File: src/rtl/dmem_arbiter.sv
// ---------------------------------------------------------------------------
// dmem_arbiter
//   Shares the single data-memory port between the pipeline MEM stage (CPU)
//   and the debug unit (DBG loader/dumper). The CPU has priority. DBG is served
//   in these cases:
//     - the CPU is idle;
//     - the pipeline is halted;
//     - DBG has waited MAX_WAIT cycles, which forces one DBG slot.
//   The memory has a registered read, so read data arrives one cycle after
//   the grant.
//
//   Optional feature macro: DMEM_ARB_STATS_EN. It adds saturating grant and
//   forced-slot counters.
//
// Ports
//   i_clk, i_rst                 clock, synchronous active-high reset
//   i_cpu_req/we/addr/size/wdata CPU access request (size passes to memory)
//   o_cpu_stall                  CPU request not served this cycle
//   o_cpu_rdata                  memory read data pass-through to the CPU
//   i_dbg_halt                   pipeline halted, DBG gets absolute priority
//   i_dbg_req/we/addr/wdata      DBG request, held until o_dbg_gnt
//   o_dbg_gnt                    DBG request accepted this cycle
//   o_dbg_rvalid, o_dbg_rdata    DBG read data, one cycle after read grant
//   o_mem_*                      to data_memory
//   i_mem_rdata                  from data_memory
//   o_cpu_grants/o_dbg_grants/o_forced   statistics (DMEM_ARB_STATS_EN only)
// ---------------------------------------------------------------------------
module dmem_arbiter #(
    parameter int ADDR_LENGTH = 32,
    parameter int DATA_LENGTH = 32,
    parameter int MAX_WAIT    = 8,
    parameter int CNT_WIDTH   = 16
) (
    input  logic                   i_clk,
    input  logic                   i_rst,
    input  logic                   i_cpu_req,
    input  logic                   i_cpu_we,
    input  logic [ADDR_LENGTH-1:0] i_cpu_addr,
    input  logic [4:0]             i_cpu_size,
    input  logic [DATA_LENGTH-1:0] i_cpu_wdata,
    output logic                   o_cpu_stall,
    output logic [DATA_LENGTH-1:0] o_cpu_rdata,
    input  logic                   i_dbg_halt,
    input  logic                   i_dbg_req,
    input  logic                   i_dbg_we,
    input  logic [ADDR_LENGTH-1:0] i_dbg_addr,
    input  logic [DATA_LENGTH-1:0] i_dbg_wdata,
    output logic                   o_dbg_gnt,
    output logic                   o_dbg_rvalid,
    output logic [DATA_LENGTH-1:0] o_dbg_rdata,
    output logic [ADDR_LENGTH-1:0] o_mem_addr,
    output logic                   o_mem_we,
    output logic                   o_mem_re,
    output logic [4:0]             o_mem_size,
    output logic [DATA_LENGTH-1:0] o_mem_wdata,
    input  logic [DATA_LENGTH-1:0] i_mem_rdata
`ifdef DMEM_ARB_STATS_EN
   ,output logic [CNT_WIDTH-1:0]   o_cpu_grants,
    output logic [CNT_WIDTH-1:0]   o_dbg_grants,
    output logic [CNT_WIDTH-1:0]   o_forced
`endif
);

    localparam logic [7:0] MAX_W = MAX_WAIT[7:0];

    typedef enum logic [1:0] {S_IDLE, S_CPU, S_DBG, S_DBGF} state_t;
    typedef enum logic [1:0] {OWN_NONE, OWN_CPU, OWN_DBG} owner_t;

    typedef struct packed {
        logic                   we;
        logic                   re;
        logic [ADDR_LENGTH-1:0] addr;
        logic [4:0]             size;
        logic [DATA_LENGTH-1:0] wdata;
    } mem_req_t;

    state_t   state, state_nxt;
    owner_t   owner;
    logic     force_slot;
    logic     forced;
    logic [7:0] wait_cnt;
    logic     rvalid_q;
    mem_req_t mreq;

    // Owner selection and next state. A forced slot is never followed by another
    // forced slot, because force_slot is masked in S_DBGF. A requesting CPU
    // therefore wins the slot after a forced one, unless the pipeline is halted.
    always_comb begin
        force_slot = (wait_cnt == MAX_W) && (state != S_DBGF);
        owner      = OWN_NONE;
        forced     = 1'b0;
        if (!i_rst) begin
            if (i_dbg_req && (i_dbg_halt || !i_cpu_req || force_slot)) begin
                owner  = OWN_DBG;
                // DBG only beats a requesting, un-halted CPU through the force path.
                forced = i_cpu_req && !i_dbg_halt;
            end else if (i_cpu_req) begin
                owner = OWN_CPU;
            end
        end
        case (owner)
            OWN_CPU: state_nxt = S_CPU;
            OWN_DBG: state_nxt = forced ? S_DBGF : S_DBG;
            default: state_nxt = S_IDLE;
        endcase
    end

    always_ff @(posedge i_clk) begin
        if (i_rst) begin
            state    <= S_IDLE;
            wait_cnt <= 8'd0;
            rvalid_q <= 1'b0;
        end else begin
            state <= state_nxt;
            if (owner == OWN_DBG)
                wait_cnt <= 8'd0;
            else if (i_dbg_req && wait_cnt != MAX_W)
                wait_cnt <= wait_cnt + 8'd1;
            rvalid_q <= (owner == OWN_DBG) && !i_dbg_we;
        end
    end

    // Memory port mux. DBG accesses are always full word (size 0).
    always_comb begin
        mreq = '0;
        case (owner)
            OWN_CPU: begin
                mreq.we    = i_cpu_we;
                mreq.re    = !i_cpu_we;
                mreq.addr  = i_cpu_addr;
                mreq.size  = i_cpu_size;
                mreq.wdata = i_cpu_wdata;
            end
            OWN_DBG: begin
                mreq.we    = i_dbg_we;
                mreq.re    = !i_dbg_we;
                mreq.addr  = i_dbg_addr;
                mreq.wdata = i_dbg_wdata;
            end
            default: ;
        endcase
    end

    assign o_mem_we    = mreq.we;
    assign o_mem_re    = mreq.re;
    assign o_mem_addr  = mreq.addr;
    assign o_mem_size  = mreq.size;
    assign o_mem_wdata = mreq.wdata;

    assign o_cpu_stall = i_cpu_req && (owner != OWN_CPU);
    assign o_cpu_rdata = i_mem_rdata;
    assign o_dbg_gnt   = (owner == OWN_DBG);

    // rvalid is masked by reset so that a reset arriving in the cycle after a
    // read grant drops the response immediately, not one cycle later.
    assign o_dbg_rvalid = rvalid_q && !i_rst;
    assign o_dbg_rdata  = o_dbg_rvalid ? i_mem_rdata : '0;

`ifdef DMEM_ARB_STATS_EN
    localparam logic [CNT_WIDTH-1:0] CNT_ONE = 1;
    logic [CNT_WIDTH-1:0] cpu_cnt, dbg_cnt, frc_cnt;

    always_ff @(posedge i_clk) begin
        if (i_rst) begin
            cpu_cnt <= '0;
            dbg_cnt <= '0;
            frc_cnt <= '0;
        end else begin
            if (owner == OWN_CPU && cpu_cnt != '1) cpu_cnt <= cpu_cnt + CNT_ONE;
            if (owner == OWN_DBG && dbg_cnt != '1) dbg_cnt <= dbg_cnt + CNT_ONE;
            if (forced && frc_cnt != '1)           frc_cnt <= frc_cnt + CNT_ONE;
        end
    end

    assign o_cpu_grants = cpu_cnt;
    assign o_dbg_grants = dbg_cnt;
    assign o_forced     = frc_cnt;
`endif

endmodule

File: config.mk
export PLATFORM = ihp-sg13g2
export DESIGN_NAME = dmem_arbiter
export DESIGN_NICKNAME = d
export VERILOG_FILES = /design/src/rtl/dmem_arbiter.sv
export SDC_FILE = /design/constraint.sdc
export NUM_CORES = 1
export LEC_CHECK = 0
export ABC_AREA = 1
export BUFFER_PORTS_ARGS = -buffer_cell sg13g2_buf_2
export CORE_MARGIN = 20
export CORE_UTILIZATION = 37
export DETAILED_ROUTE_END_ITERATION = 16
export PLACE_DENSITY_LB_ADDON = 0.08
export REMOVE_ABC_BUFFERS = 1
export SLEW_MARGIN = 20
export SYNTH_ARGS = -nofsm -noshare
export SYNTH_HDL_FRONTEND = slang
export SYNTH_SLANG_ARGS = --single-unit
File: constraint.sdc
create_clock -name i_clk -period 2.4 [get_ports i_clk]
set_input_delay 0.36 -clock i_clk [delete_from_list [all_inputs] [get_ports i_clk]]
set_output_delay 0.36 -clock i_clk [all_outputs]
set_load 0.02 [all_outputs]
File: ihp-sg13g2_excerpts/config.mk
# Some lines of ihp-sg13g2/config.mk
# A value set with ?= is a default, which the design's own settings replace.
export DONT_USE_CELLS += \
sg13g2_lgcp_1 \
sg13g2_sighold \
sg13g2_slgcp_1 \
sg13g2_dfrbp_2
export IO_PLACER_V ?= Metal2
export IO_PLACER_H ?= Metal3
export MIN_ROUTING_LAYER    ?= Metal2
export MAX_ROUTING_LAYER    ?= Metal5
File: ihp-sg13g2_excerpts/tech.lef
# Some lines of ihp-sg13g2/lef/sg13g2_tech.lef
LAYER Metal1
  TYPE ROUTING ;
  DIRECTION HORIZONTAL ;
  PITCH 0.42 ;
  WIDTH 0.16 ;
END Metal1
LAYER Metal2
  TYPE ROUTING ;
  DIRECTION VERTICAL ;
  PITCH 0.48 ;
  WIDTH 0.20 ;
END Metal2
LAYER Metal3
  TYPE ROUTING ;
  DIRECTION HORIZONTAL ;
  PITCH 0.42 ;
  WIDTH 0.20 ;
END Metal3
LAYER Metal4
  TYPE ROUTING ;
  DIRECTION VERTICAL ;
  PITCH 0.48 ;
  WIDTH 0.20 ;
END Metal4
LAYER Metal5
  TYPE ROUTING ;
  DIRECTION HORIZONTAL ;
  PITCH 0.42 ;
  WIDTH 0.20 ;
END Metal5
# Some lines of ihp-sg13g2/lef/sg13g2_stdcell.lef
SITE CoreSite
  CLASS CORE ;
  SIZE 0.48 BY 3.78 ;
END CoreSite
File: ihp-sg13g2_excerpts/setRC.tcl
# Some lines of ihp-sg13g2/setRC.tcl
# kohm/um and pF/um, for estimates until the routed wires are extracted.
set_layer_rc -layer Metal2 -resistance 2.53519E-03 -capacitance 1.69121E-04
set_layer_rc -layer Metal3 -resistance 1.54329E-03 -capacitance 1.82832E-04
set_layer_rc -layer Metal4 -resistance 6.31424E-04 -capacitance 1.66454E-04
set_layer_rc -layer Metal5 -resistance 6.84051E-04 -capacitance 8.57431E-05
set_wire_rc -signal -resistance 2.07259E-03 -capacitance 1.73072E-04
set_wire_rc -clock -resistance 2.48603E-03 -capacitance 1.44812E-04
File: ihp-sg13g2_excerpts/cells.lib
/* Parts of the Liberty data used for synthesis and timing (excerpt, values as in the source).
   Cells: for some kinds of gate, the type with the most instances after synthesis of run 1. It also
   covers part of the worst setup path after layout of run 1. Some of that path's arcs have their
   delay table, in full. Other cells, attributes and tables are omitted. */
/* ihp-sg13g2/lib/sg13g2_stdcell_typ_1p20V_25C.lib */
library (sg13g2_stdcell_typ_1p20V_25C) {
  delay_model : table_lookup;
  capacitive_load_unit (1,pf);
  leakage_power_unit : "1pW";
  time_unit : "1ns";
  voltage_unit : "1V";
  input_threshold_pct_fall : 50;
  input_threshold_pct_rise : 50;
  nom_temperature : 25;
  nom_voltage : 1.2;
  output_threshold_pct_fall : 50;
  output_threshold_pct_rise : 50;
  slew_lower_threshold_pct_fall : 20;
  slew_lower_threshold_pct_rise : 20;
  slew_upper_threshold_pct_fall : 80;
  slew_upper_threshold_pct_rise : 80;
  operating_conditions (sg13g2_stdcell_typ_1p20V_25C) {
    process : 1;
    temperature : 25;
    voltage : 1.2;
  }
  lu_table_template (TIMING_DELAY_7x7ds1) {
    variable_1 : input_net_transition;
    variable_2 : total_output_net_capacitance;
  }
  cell (sg13g2_buf_1) {
    area : 7.2576;
    cell_leakage_power : 110.317;
    pin (X) {
      direction : "output";
      function : "A";
      max_capacitance : 0.3;
    }
    pin (A) {
      direction : "input";
      capacitance : 0.00226339;
    }
  }
  cell (sg13g2_inv_1) {
    area : 5.4432;
    cell_leakage_power : 63.0032;
    pin (Y) {
      direction : "output";
      function : "!(A)";
      max_capacitance : 0.3;
      timing () {
        related_pin : "A";
        timing_sense : negative_unate;
        timing_type : combinational;
        cell_fall (TIMING_DELAY_7x7ds1) {
          index_1 ("0.0186, 0.0966, 0.174, 0.3294, 0.6408, 1.263, 2.5074");
          index_2 ("0.001, 0.0234, 0.039, 0.0648, 0.108, 0.18, 0.3");
          values ( \
            "0.0198838, 0.0721482, 0.106608, 0.163526, 0.258838, 0.417664, 0.68239", \
            "0.0396842, 0.11785, 0.155482, 0.21366, 0.309006, 0.467732, 0.732414", \
            "0.0504068, 0.151895, 0.196172, 0.259858, 0.357974, 0.517016, 0.781368", \
            "0.0639681, 0.20284, 0.259958, 0.33725, 0.447722, 0.613551, 0.87889", \
            "0.0825663, 0.278092, 0.355484, 0.457674, 0.59548, 0.788178, 1.07181", \
            "0.10692, 0.382434, 0.493138, 0.633677, 0.820791, 1.06594, 1.40599", \
            "0.138582, 0.518518, 0.678865, 0.883179, 1.1421, 1.4823, 1.92415" \
          );
        }
      }
    }
    pin (A) {
      direction : "input";
      capacitance : 0.00286745;
    }
  }
  cell (sg13g2_nand2_1) {
    area : 7.2576;
    cell_leakage_power : 81.2456;
    pin (Y) {
      direction : "output";
      function : "!(A*B)";
      max_capacitance : 0.3;
    }
    pin (A) {
      direction : "input";
      capacitance : 0.00288593;
    }
    pin (B) {
      direction : "input";
      capacitance : 0.00297812;
    }
  }
  cell (sg13g2_nor2_1) {
    area : 7.2576;
    pin (Y) {
      direction : "output";
      function : "!(A+B)";
      max_capacitance : 0.3;
      timing () {
        related_pin : "B";
        timing_sense : negative_unate;
        timing_type : combinational;
        cell_rise (TIMING_DELAY_7x7ds1) {
          index_1 ("0.0186, 0.0966, 0.174, 0.3294, 0.6408, 1.263, 2.5074");
          index_2 ("0.001, 0.0234, 0.039, 0.0648, 0.108, 0.18, 0.3");
          values ( \
            "0.0354437, 0.167884, 0.257977, 0.406183, 0.654438, 1.06774, 1.75696", \
            "0.0583183, 0.203188, 0.293381, 0.442158, 0.690831, 1.10461, 1.79402", \
            "0.0706742, 0.236449, 0.327929, 0.476635, 0.725244, 1.14, 1.82824", \
            "0.0875366, 0.294866, 0.395804, 0.54924, 0.798443, 1.21217, 1.90141", \
            "0.110238, 0.382659, 0.507416, 0.682432, 0.944948, 1.36212, 2.05097", \
            "0.139966, 0.503209, 0.664244, 0.885028, 1.19355, 1.64636, 2.34522", \
            "0.178398, 0.659607, 0.878351, 1.16965, 1.5666, 2.11326, 2.89652" \
          );
        }
      }
    }
    pin (A) {
      direction : "input";
      capacitance : 0.00304068;
    }
    pin (B) {
      direction : "input";
      capacitance : 0.00291906;
    }
  }
  cell (sg13g2_nor2b_1) {
    area : 9.072;
    cell_leakage_power : 130.258;
    pin (Y) {
      direction : "output";
      function : "!(A+!B_N)";
      max_capacitance : 0.3;
    }
    pin (A) {
      direction : "input";
      capacitance : 0.00292348;
    }
    pin (B_N) {
      direction : "input";
      capacitance : 0.00226593;
    }
  }
}
Use of the excerpt's cells after synthesis of run 1
{ "synth_cell_usage": {"columns": ["lib_cell", "n", "total_area_um2"], "rows": [
  ["nand2_1", 143, 1037.8],
  ["buf_1", 53, 384.7],
  ["nor2b_1", 39, 353.8],
  ["nor2_1", 17, 123.4],
  ["inv_1", 13, 70.8],
  ["other types (12)", 105, 1582.2],
  ["total", 370, 3552.6]
]} }

Slew, load and delay along the final worst setup path of run 1
With extracted wires. A load is pins plus wire; the timer also models wire resistance, so a delay can differ from the table's value at that load.
{ "layout_launch": {"kind": "flip-flop to output port", "launch_clock_arrival_ns": 0.1694} }
{ "layout_path_arcs": {"columns": ["lib_cell", "arc", "edges", "input_wire_delay_ns", "input_transition_ns", "output_load_pF", "arc_delay_ns"], "rows": [
  ["dfrbpq_1", "CLK to Q", "rise to rise", 0.0000, 0.0406, 0.0133, 0.2027],
  ["inv_1", "A to Y", "rise to fall", 0.0001, 0.0626, 0.0040, 0.0399],
  ["nor2_1", "B to Y", "fall to rise", 0.0000, 0.0264, 0.0040, 0.0553],
  ["nand2_1", "A to Y", "rise to fall", 0.0000, 0.0533, 0.0063, 0.0646],
  ["nor2_1", "B to Y", "fall to rise", 0.0001, 0.0518, 0.0082, 0.0895],
  ["nand2_1", "A to Y", "rise to fall", 0.0001, 0.0874, 0.0047, 0.0685],
  ["nand2_1", "A to Y", "fall to rise", 0.0000, 0.0495, 0.0043, 0.0417],
  ["nand2_1", "A to Y", "rise to fall", 0.0000, 0.0328, 0.0309, 0.1619],
  ["nor2_2", "B to Y", "fall to rise", 0.0004, 0.1811, 0.0100, 0.1034],
  ["buf_1", "A to X", "rise to rise", 0.0001, 0.0829, 0.0314, 0.1650],
  ["buf_1", "A to X", "rise to rise", 0.0009, 0.1337, 0.0365, 0.1956],
  ["nand2_1", "A to Y", "rise to fall", 0.0005, 0.1544, 0.0042, 0.0811],
  ["nand2_1", "B to Y", "fall to rise", 0.0000, 0.0585, 0.0051, 0.0529],
  ["buf_2", "A to X", "rise to rise", 0.0000, 0.0444, 0.0252, 0.1055]
]} }
{ "layout_path_end": {"arrival_ns": 1.5997, "required_time_ns": 2.0400, "slack_ns": 0.4403} }

==> impl_results.md, run 1 <==
* Syn_area_per_cell at 9.60 um2
* Clock transition at the registers of the reported paths at 0.04 ns
* Post-synthesis sequential area ratio at 0.152
* Metal4 routed WL at 429 um
* Peak supply drop at 0.00161 V
* Fmax at 510 MHz
* Antenna Violating Nets Remaining at 0
* Wirelength, routed at 17900 um
* Port bufs at 309
* Initial core utilization at 0.386
* I/O Pins at 310
* Initial antenna violation count at 0
* DR DRC count at 0
* Max-cap violation count at 0
* Crit. End Element: output port
* Die X at 138 um
* Routed length on Metal3 at 8440 um
* Final hold violations at 0
* Vias in the first global route at 3259
* Critical path class: reg2out
* Layout Utilization at 0.681
* Clk_skew at 0.00173 ns
* # hold bufs at CTS at 0
* TAP cells at 0
* Final Cell Area at 6270 um2
* CTS Buf Count at 3
* Root Driver: buf_4
* All-layer global routing usage at 0.122
* Most common cell after layout, fill and taps aside: buf_2
* First-pass GRT wire length at 25200 um
* Fraction of layout cells with a size suffix above 1 at 0.465
* TritonCTS clock tree: done
* Core area at 9210 um2
* RSZ-0062 raised after global routing: no
* Setup repair bufs after CTS at 0
* Worst path required time at 2.04 ns
* Max-fanout violation count at 0
* Top FF cell, synth: dfrbpq_1
* Worst-Skew Late Latency at 0.17 ns
* Worst rel slew slack at 0.927
* Congestion Overflow GR at 0
* Post-synthesis cell count at 370
* # resized after CTS at 0
* H-Tree Depth at 1
* Most frequent cells in the layout: buf_2 (309), nand2_1 (143), nand4_1 (67), buf_1 (47), nor2b_1 (39)
* Die Area at 19000 um2
* Setup violations, final at 0
* Post-Syn Area at 3550 um2
* Period utilization at 0.817
* Die height at 138 um
* Overall Power at 702 uW
* Row cnt at 25
* GPL Wtd Cong at 0.704
* CP max FO at 8
* Clock sinks at 11
* CTS Buffer Depth at 2
* Overall via count from detail_route at 3388
* Worst Path Arrival at 1.60 ns
* Dpl hpwl at 16400 um
* Non-Filler Instances at 675
* DR vias/cell at 5.02
* Starting DRT DRC Count at 207
* Dpl cell area at 6220 um2
* Area Growth Syn to Fin at 76.4%
* Yosys warns at 1
* Final Max Slew Viols at 0
* PD cells at 112 nW/um2
* Final net count at 848
* Post-synth cell types at 17
* Setup TNS at 0 ns
* LEAKAGE at 220 nW
* Dpl cells at 671
* Worst hold path type: reg2reg
* Tmin final at 1.96 ns
* Antenna diodes at 0
* Drt first pass iters at 4
* Startpoint types: flip-flop
* Largest net degree at the start of global routing at 9
* Drt wl/cell at 26.5 um
* Metal2 WL at 9030 um
* Slew @ Worst Pin at 0.182 ns
* Fillers at 547
* #FFs+latches synth at 11
* Status: complete, no violations
## worst max-delay path: stages, from the launching register on
cell and delay (ns):
dfrbpq_1 0.20, inv_1 0.04, nor2_1 0.06, nand2_1 0.06
nor2_1 0.09, nand2_1 0.07, nand2_1 0.04, nand2_1 0.16
nor2_2 0.10, buf_1 0.17, buf_1 0.20, nand2_1 0.08
nand2_1 0.05, buf_2 0.11
## sequential cells by signal, summed over array words and instances, names as in the netlist
register	flops
rvalid_q	1
state	2
wait_cnt	8
## cells by family (layout without fill, tap and decap cells)
family,after synthesis,after routing,synth area share
and+or+nand+nor,278,278,0.664
AOI/OAI and AO/OA,1,1,0.00255
buffers and inverters,78,373,0.175
other,1,11,0.00204
xor gates and xnor gates,1,1,0.00409
DFF,11,11,0.152
## through the flow
stage                     setup slack, ns  hold slack, ns
after floorplan                    -0.705           0.290
after global placement              0.554           0.307
after detailed placement            0.481           0.310
after CTS                           0.393           0.324
after global routing                0.188           0.328
final                               0.440           0.325
## layer usage
| layer | share of wire | track usage | vias up |
|---|---|---|---|
| Metal4 | 0.024 | 0.00146 | 0 |
| Metal5 | 0 | 0 | - |
| Metal2 | 0.50 | 0.298 | 1519 |
| Metal3 | 0.47 | 0.199 | 82 |
| Metal1 | - | - | 1787 |
## where the power goes
group	internal [mW]	switching, mW	total, mW
sequential	0.252	0.00122	0.253
combinational	0.169	0.195	0.364
clock	0.0471	0.0373	0.0846
## cells in the mapped netlist, types with 4 or more instances
| master | number | area, um2 |
|---|---|---|
| inv_1 | 13 | 70.8 |
| buf_8 | 4 | 94.3 |
| nor3_1 | 8 | 72.6 |
| nand4_1 | 67 | 729 |
| nand2_1 | 143 | 1040 |
| dfrbpq_1 | 11 | 539 |
| nor2b_1 | 39 | 354 |
| nor2_1 | 17 | 123 |
| buf_2 | 8 | 72.6 |
| buf_1 | 53 | 385 |
## final timing paths
kind         cells past startpoint        start              to  slack [ns]
max                             13  wait_cnt[3]  o_mem_addr[28]        0.44
min                              2  wait_cnt[7]     wait_cnt[7]        0.32
max reg2reg                     12  wait_cnt[3]        state[0]        1.02
min reg2reg                      2  wait_cnt[7]     wait_cnt[7]        0.32
## final cells by class
cell class              count  area, um2  share of cell area
repair buffers            356       3140               0.502
multi-input cells         280       2380               0.380
flip-flops and latches     11        539              0.0860
tie cells                  11       79.8              0.0127
inverters                  13       70.8              0.0113
clock buffers               3       43.5             0.00695
clock inverters             1       5.44            0.000869
Power figures use the tool's default switching activity.
==> run 2: changes to the inputs <==
Settings changed: ABC_AREA 1 to 0.
Clock period 2.4 ns to 1.7 ns, I/O delays scaled along.
==> run 2 against run 1 <==
Compared with the run above: clock-buffer cell count unchanged; global-route usage down 1.8 points; clock power up 48%; clock skew about the same; wire length up 17%; critical path depth down 6; highest routed layer unchanged; sequential share of layout area down 1.7 points; setup slack worse by 0.38 ns; first-iteration DRC count up 8.2%.
==> impl_results.md, run 2 <==
* Status: complete, no violations
* Critical path class: reg2out
* Tmin final at 1.64 ns
* Area Growth Syn to Fin at 54.4%
* Die height at 157 um (+14%)
* Post-synthesis cell count at 446 (+21%)
* Final hold violations at 0 (unchanged)
* Die X at 157 um (+14%)
* Metal2 WL at 11000 um (+22%)
* Simple-gate share of the synthesized area at 0.365 (-0.299)
* Critical R2R Capture: wait_cnt[2]
* Post-synthesis sequential area ratio at 0.106 (-0.0461)
* Wirelength, routed at 21000 um (+17%)
* Clock transition at the registers of the reported paths at 0.04 ns (about the same)
* Peak supply drop at 0.00280 V (+73%)
* Biggest register: wait_cnt
* PD cells at 137 nW/um2 (+23%)
* Worst Path Arrival at 1.38 ns (-0.22 ns)
* Yosys top cell by area: nand3_1
* Largest net degree at the start of global routing at 9 (unchanged)
* Worst setup path startpoint: wait_cnt[0]
* XOR/XNOR Fraction of Synth Area at 0.0199 (+0.0158)
* Top routing layer in use: Metal4
* Yosys warns at 1 (unchanged)
* # hold bufs at CTS at 0 (unchanged)
* Most frequent cells in the layout: buf_2 (321), nand3_1 (132), o21ai_1 (67), a21o_1 (66), buf_1 (63)
* Max reg flops at 8 (unchanged)
* Metal4 routed WL at 378 um (-12%)
* Die Area at 24800 um2 (+30%)
* Row cnt at 30 (+20%)
* Worst path required time at 1.44 ns (-0.60 ns)
* Starting DRT DRC Count at 224 (+8.2%)
* I/O Pins at 310 (unchanged)
* Core area at 13300 um2 (+44%)
* Crit. End Element: output port
* Port bufs at 309 (unchanged)
* Worst rel slew slack at 0.890 (-0.0370)
* GPL Wtd Cong at 0.627 (-11%)
* Max-fanout violation count at 0 (unchanged)
* Compound-gate portion of the synthesized area at 0.290 (+0.287)
* Overall via count from detail_route at 4063 (+20%)
* Clock sinks at 11 (unchanged)
* Worst r2r src: wait_cnt[0]
* Congestion Overflow GR at 0 (unchanged)
* Dpl hpwl at 18600 um (+14%)
* All-layer global routing usage at 0.104 (-0.0180)
* Final net count at 951 (+12%)
* Drt wl/cell at 27.0 um (+1.9%)
* Largest regs: wait_cnt (8), state (2), rvalid_q (1)
* Post-Syn Area at 5100 um2 (+44%)
* Setup TNS at 0 ns (unchanged)
* Clk_skew at 0.00177 ns (+0.0000477 ns)
* R2r worst-path depth at 7 (-5)
* Overall Power at 1.08 mW (+54%)
* Top cells by area, synth: nand3_1 (23%), a21o_1 (16%), o21ai_1 (12%)
* #FFs+latches synth at 11 (unchanged)
* Slew @ Worst Pin at 0.275 ns (+0.0928 ns)
* TritonCTS clock tree: done
* CTS Buffer Depth at 2 (unchanged)
* Vias in the first global route at 3879 (+19%)
* Initial antenna violation count at 0 (unchanged)
* Fraction of layout cells with a size suffix above 1 at 0.446 (-0.0192)
* Antenna diodes at 0 (unchanged)
* Worst-Skew Late Latency at 0.17 ns (about the same)
* TAP cells at 0 (unchanged)
* H-Tree Depth at 1 (unchanged)
* Startpoint types: flip-flop
* Initial core utilization at 0.384 (-0.00152)
* Most frequent cell after synthesis: nand3_1
* Routed length on Metal3 at 9640 um (+14%)
* CP Capture Point: o_mem_addr[13]
* CTS Buf Count at 3 (unchanged)
* Root Driver: buf_4
* RSZ-0062 raised after global routing: yes
* Setup violations, final at 0 (unchanged)
* Mux cell area share after synthesis at 0 (unchanged)
* Final Max Slew Viols at 0 (unchanged)
* Max-cap violation count at 0 (unchanged)
* Post-synth cell types at 27 (+10)
* Period utilization at 0.964
* LEAKAGE at 387 nW (+76%)
* R2r setup slk at 0.33 ns (-0.69 ns)
* Top FF cell, synth: dfrbpq_1
* First-pass GRT wire length at 28700 um (+14%)
* Worst hold path type: in2reg
* Most common cell after layout, fill and taps aside: buf_2
* Synth top cells by count: nand3_1 (132), o21ai_1 (67), a21o_1 (66)
* Antenna Violating Nets Remaining at 0 (unchanged)
* CP max FO at 8 (unchanged)
* Drt first pass iters at 4 (unchanged)
* Syn_area_per_cell at 11.4 um2 (+19%)
* DR vias/cell at 5.22 (+4.0%)
* Main combinational cell family by area after synthesis: simple AND/OR/NAND/NOR gates
* Fmax at 610 MHz
* Share of the synthesized area in the top cell type at 0.235 (-0.0575)
* DR DRC count at 0 (unchanged)
[run 2: critical path, stage by stage, from the launching register on]
cell      delay (ns)
dfrbpq_2        0.20
or4_1           0.23
or3_2           0.22
buf_4           0.12
buf_2           0.10
o21ai_1         0.13
a21o_1          0.11
buf_2           0.10
[run 2: metrics by stage]
step	cells	worst slack (ns)	cell area, um2	hold slack [ns]	util
5_1_grt	778	-0.0379	7880	0.348	0.593
3_5_place_dp	766	0.129	7600	0.332	0.572
3_3_place_gp	766	0.147	7600	0.333	0.572
2_1_floorplan	371	-1.96	4070	0.308	-
6_report	778	0.0612	7880	0.328	0.593
4_1_cts	774	0.00732	7680	0.330	0.578
[run 2: logic make-up after synthesis]
group / count (synthesis)
AOI/OAI and AO/OA: 136
xor gates and xnor gates: 7
buffers and inverters: 87
DFF: 11
other: 1
and+or+nand+nor: 204
[run 2: area by class of cell]
type / instances / area, um2
inverter: 2 / 10.9
timing repair buffer: 403 / 3750
clock buffer: 3 / 43.5
fill: 810 / 5400
sequential: 11 / 541
clock inverter: 1 / 5.44
tie: 11 / 79.8
multi-input combinational: 347 / 3450
[run 2: where the power goes]
group	switching [mW]	internal, mW	total, mW
registers	0.00185	0.355	0.357
logic	0.312	0.288	0.600
clock network	0.0582	0.0667	0.125
total	0.372	0.710	1.08
[run 2: per-layer routing]
metal,GRT usage,up-vias
Metal5,0,-
Metal4,0.000750,0
Metal3,0.163,91
Metal2,0.264,1770
Metal1,-,2202
[run 2: what timing repair did]
item	4_1_cts	5_1_grt
gates resized for setup	1	27
setup buffers	4	4
pin swaps	2	19
endpoints found under the setup margin	48	70
[run 2: how the worst min path moves through the flow]
stage,start,endpoint,cells after the start,slack [ns]
3_3_place_gp,wait_cnt[7],wait_cnt[7],2,0.33
3_5_place_dp,wait_cnt[7],wait_cnt[7],2,0.33
4_1_cts,i_dbg_we,rvalid_q,3,0.33
5_1_grt,i_dbg_halt,state[0],4,0.35
2_1_floorplan,wait_cnt[7],wait_cnt[7],2,0.31
6_report,i_dbg_we,rvalid_q,3,0.33
==> run 3: changes to the inputs <==
Settings changed: CORE_UTILIZATION 37 to 44, MAX_ROUTING_LAYER from default to Metal4, SETUP_SLACK_MARGIN from default to 0.05.
Clock period 1.7 ns to 2 ns, I/O delays scaled along.
==> run 3 against run 2 <==
Compared with the run above: die area decreased by 12%; setup slack better by 0.12 ns; final area down 3.4%; clock-buffer cell count did not move; sequential power is 15% lower; via count grew 1.6%; sequential cell count is the same; largest power group unchanged; power fell by 17%; highest routed layer unchanged.
==> impl_results.md, run 3 (same netlist as run 2, synthesis figures left out) <==
* Pre-CTS WS at 0.352 ns (+0.223 ns)
* Period utilization at 0.911
* CTS Buffer Depth at 2 (unchanged)
* Drt wl/cell at 27.0 um (about the same)
* Initial antenna violation count at 0 (unchanged)
* Final net count at 948 (-0.32%)
* DR vias/cell at 5.33 (+2.0%)
* Fraction of layout cells with a size suffix above 1 at 0.412 (-0.0344)
* GPL Wtd Cong at 0.942 (+50%)
* First-pass GRT wire length at 29200 um (+2.0%)
* Worst rel slew slack at 0.904 (+0.0141)
* LEAKAGE at 251 nW (-35%)
* R2r worst-path depth at 5 (-2)
* Area Growth Syn to Fin at 49.2%
* Overall via count from detail_route at 4127 (+1.6%)
* H-Tree Depth at 1 (unchanged)
* Setup repair bufs after CTS at 0 (-4)
* All-layer global routing usage at 0.167 (+0.0633)
* Drt first pass iters at 4 (unchanged)
* Peak supply drop at 0.00280 V (about the same)
* Startpoint types: flip-flop
* Non-Filler Instances at 775 (-0.39%)
* Tmin final at 1.82 ns
* Most frequent cells in the layout: buf_2 (312), nand3_1 (132), buf_1 (86), o21ai_1 (67), a21o_1 (66)
* Setup WS post-layout at 0.178 ns (+0.116 ns)
* Area of the multi-input gates at 3440 um2 (about the same)
* Critical path class: reg2out
* Largest regs: wait_cnt (8), state (2), rvalid_q (1)
* Starting DRT DRC Count at 224 (unchanged)
* RSZ-0062 raised after global routing: no
* R2r setup slk at 0.79 ns (+0.46 ns)
* Max reg flops at 8 (unchanged)
* Antenna diodes at 0 (unchanged)
* CP max FO at 8 (unchanged)
* Max-cap violation count at 0 (unchanged)
* Final hold violations at 0 (unchanged)
* I/O Pins at 310 (unchanged)
* Row cnt at 27 (-10%)
* Initial core utilization at 0.465 (+0.0808)
* Vias in the first global route at 3983 (+2.7%)
* Worst hold path type: reg2reg
* Cells on Worst Hold Path at 2 (-1)
* Die Area at 21800 um2 (-12%)
* Antenna Violating Nets Remaining at 0 (unchanged)
* # hold bufs at CTS at 0 (unchanged)
* Final Max Slew Viols at 0 (unchanged)
* Most common cell after layout, fill and taps aside: buf_2
* Sequential cell area at 539 um2 (-0.34%)
* Dpl cells at 771 (+0.65%)
* Root Driver: buf_4
* Fillers at 659 (-19%)
* TritonCTS clock tree: done
* Worst path required time at 1.70 ns (+0.26 ns)
* Wirelength, routed at 20900 um (-0.42%)
* Clock sinks at 11 (unchanged)
* Worst Path Arrival at 1.52 ns (+0.14 ns)
* Congestion Overflow GR at 0 (unchanged)
* PD cells at 118 nW/um2 (-14%)
* Max-fanout violation count at 0 (unchanged)
* Clk_skew at 0.000345 ns (-0.00143 ns)
* Fmax at 549 MHz
* # resized after CTS at 0 (-1)
* Setup violations, final at 0 (unchanged)
* Slew @ Worst Pin at 0.240 ns (-0.0353 ns)
* Crit. End Element: output port
* Biggest register: wait_cnt
* TAP cells at 0 (unchanged)
* Status: complete, no violations
* Clock transition at the registers of the reported paths at 0.04 ns (about the same)
* Die X at 148 um (-6.2%)
* Largest net degree at the start of global routing at 9 (unchanged)
* DR DRC count at 0 (unchanged)
* Dpl hpwl at 18800 um (+1.1%)
* Core area at 11000 um2 (-17%)
* Worst-Skew Late Latency at 0.17 ns (about the same)
* CTS Buf Count at 3 (unchanged)
* Port bufs at 309 (unchanged)
* Die height at 148 um (-6.2%)
-- run 3: cell count changes in the layout (fill, tap and decap cells not counted), moves of 6 or more --
cell,previous run,this run
buf_4,10,4
buf_2,321,312
buf_8,12,1
buf_1,63,86
-- run 3: report_power, final --
group          total (mW)  switching, mW  internal [mW]
clock network       0.102         0.0454         0.0566
registers           0.304        0.00181          0.302
logic               0.494          0.263          0.231
total               0.900          0.310          0.589
-- run 3: worst paths after layout --
check	endpoint	from
max	o_mem_addr[18]	wait_cnt[6]
min	wait_cnt[7]	wait_cnt[7]
max reg2reg	rvalid_q	wait_cnt[6]
min reg2reg	wait_cnt[7]	wait_cnt[7]
-- run 3: layout make-up --
type | instances | area share
timing repair buffer | 400 | 0.459
multi-input combinational | 347 | 0.452
sequential | 11 | 0.0708
tie | 11 | 0.0105
clock buffer | 3 | 0.00572
inverter | 2 | 0.00143
clock inverter | 1 | 0.000715
-- run 3: stage by stage --
step,power (mW),TNS [ns],utilization,instance area [um2],hold WS [ns]
CTS,0.901,0,0.694,7620,0.338
global placement,0.784,0,0.688,7550,0.332
floorplan,0.512,-118.63,-,4070,0.308
finish,0.900,0,0.694,7620,0.335
global route,0.948,0,0.694,7620,0.349
detailed placement,0.798,0,0.689,7570,0.321
-- run 3: worst max-delay path, cell delays in order, from the launching register on --
cell and delay (ns):
dfrbpq_1 0.20, or4_1 0.23, nor4_2 0.17, a21oi_2 0.20, buf_2 0.17, buf_1 0.14
a21o_1 0.14, buf_2 0.10
-- run 3: metal layers --
metal   global-route usage  vias up  routed length [um]  part of all wire
Metal5                   -        -                   0                 0
Metal4             0.00150        0                 409             0.020
Metal3               0.191       99                9620              0.46
Metal2               0.301     1833               10900              0.52
Metal1                   -     2195                   -                 -
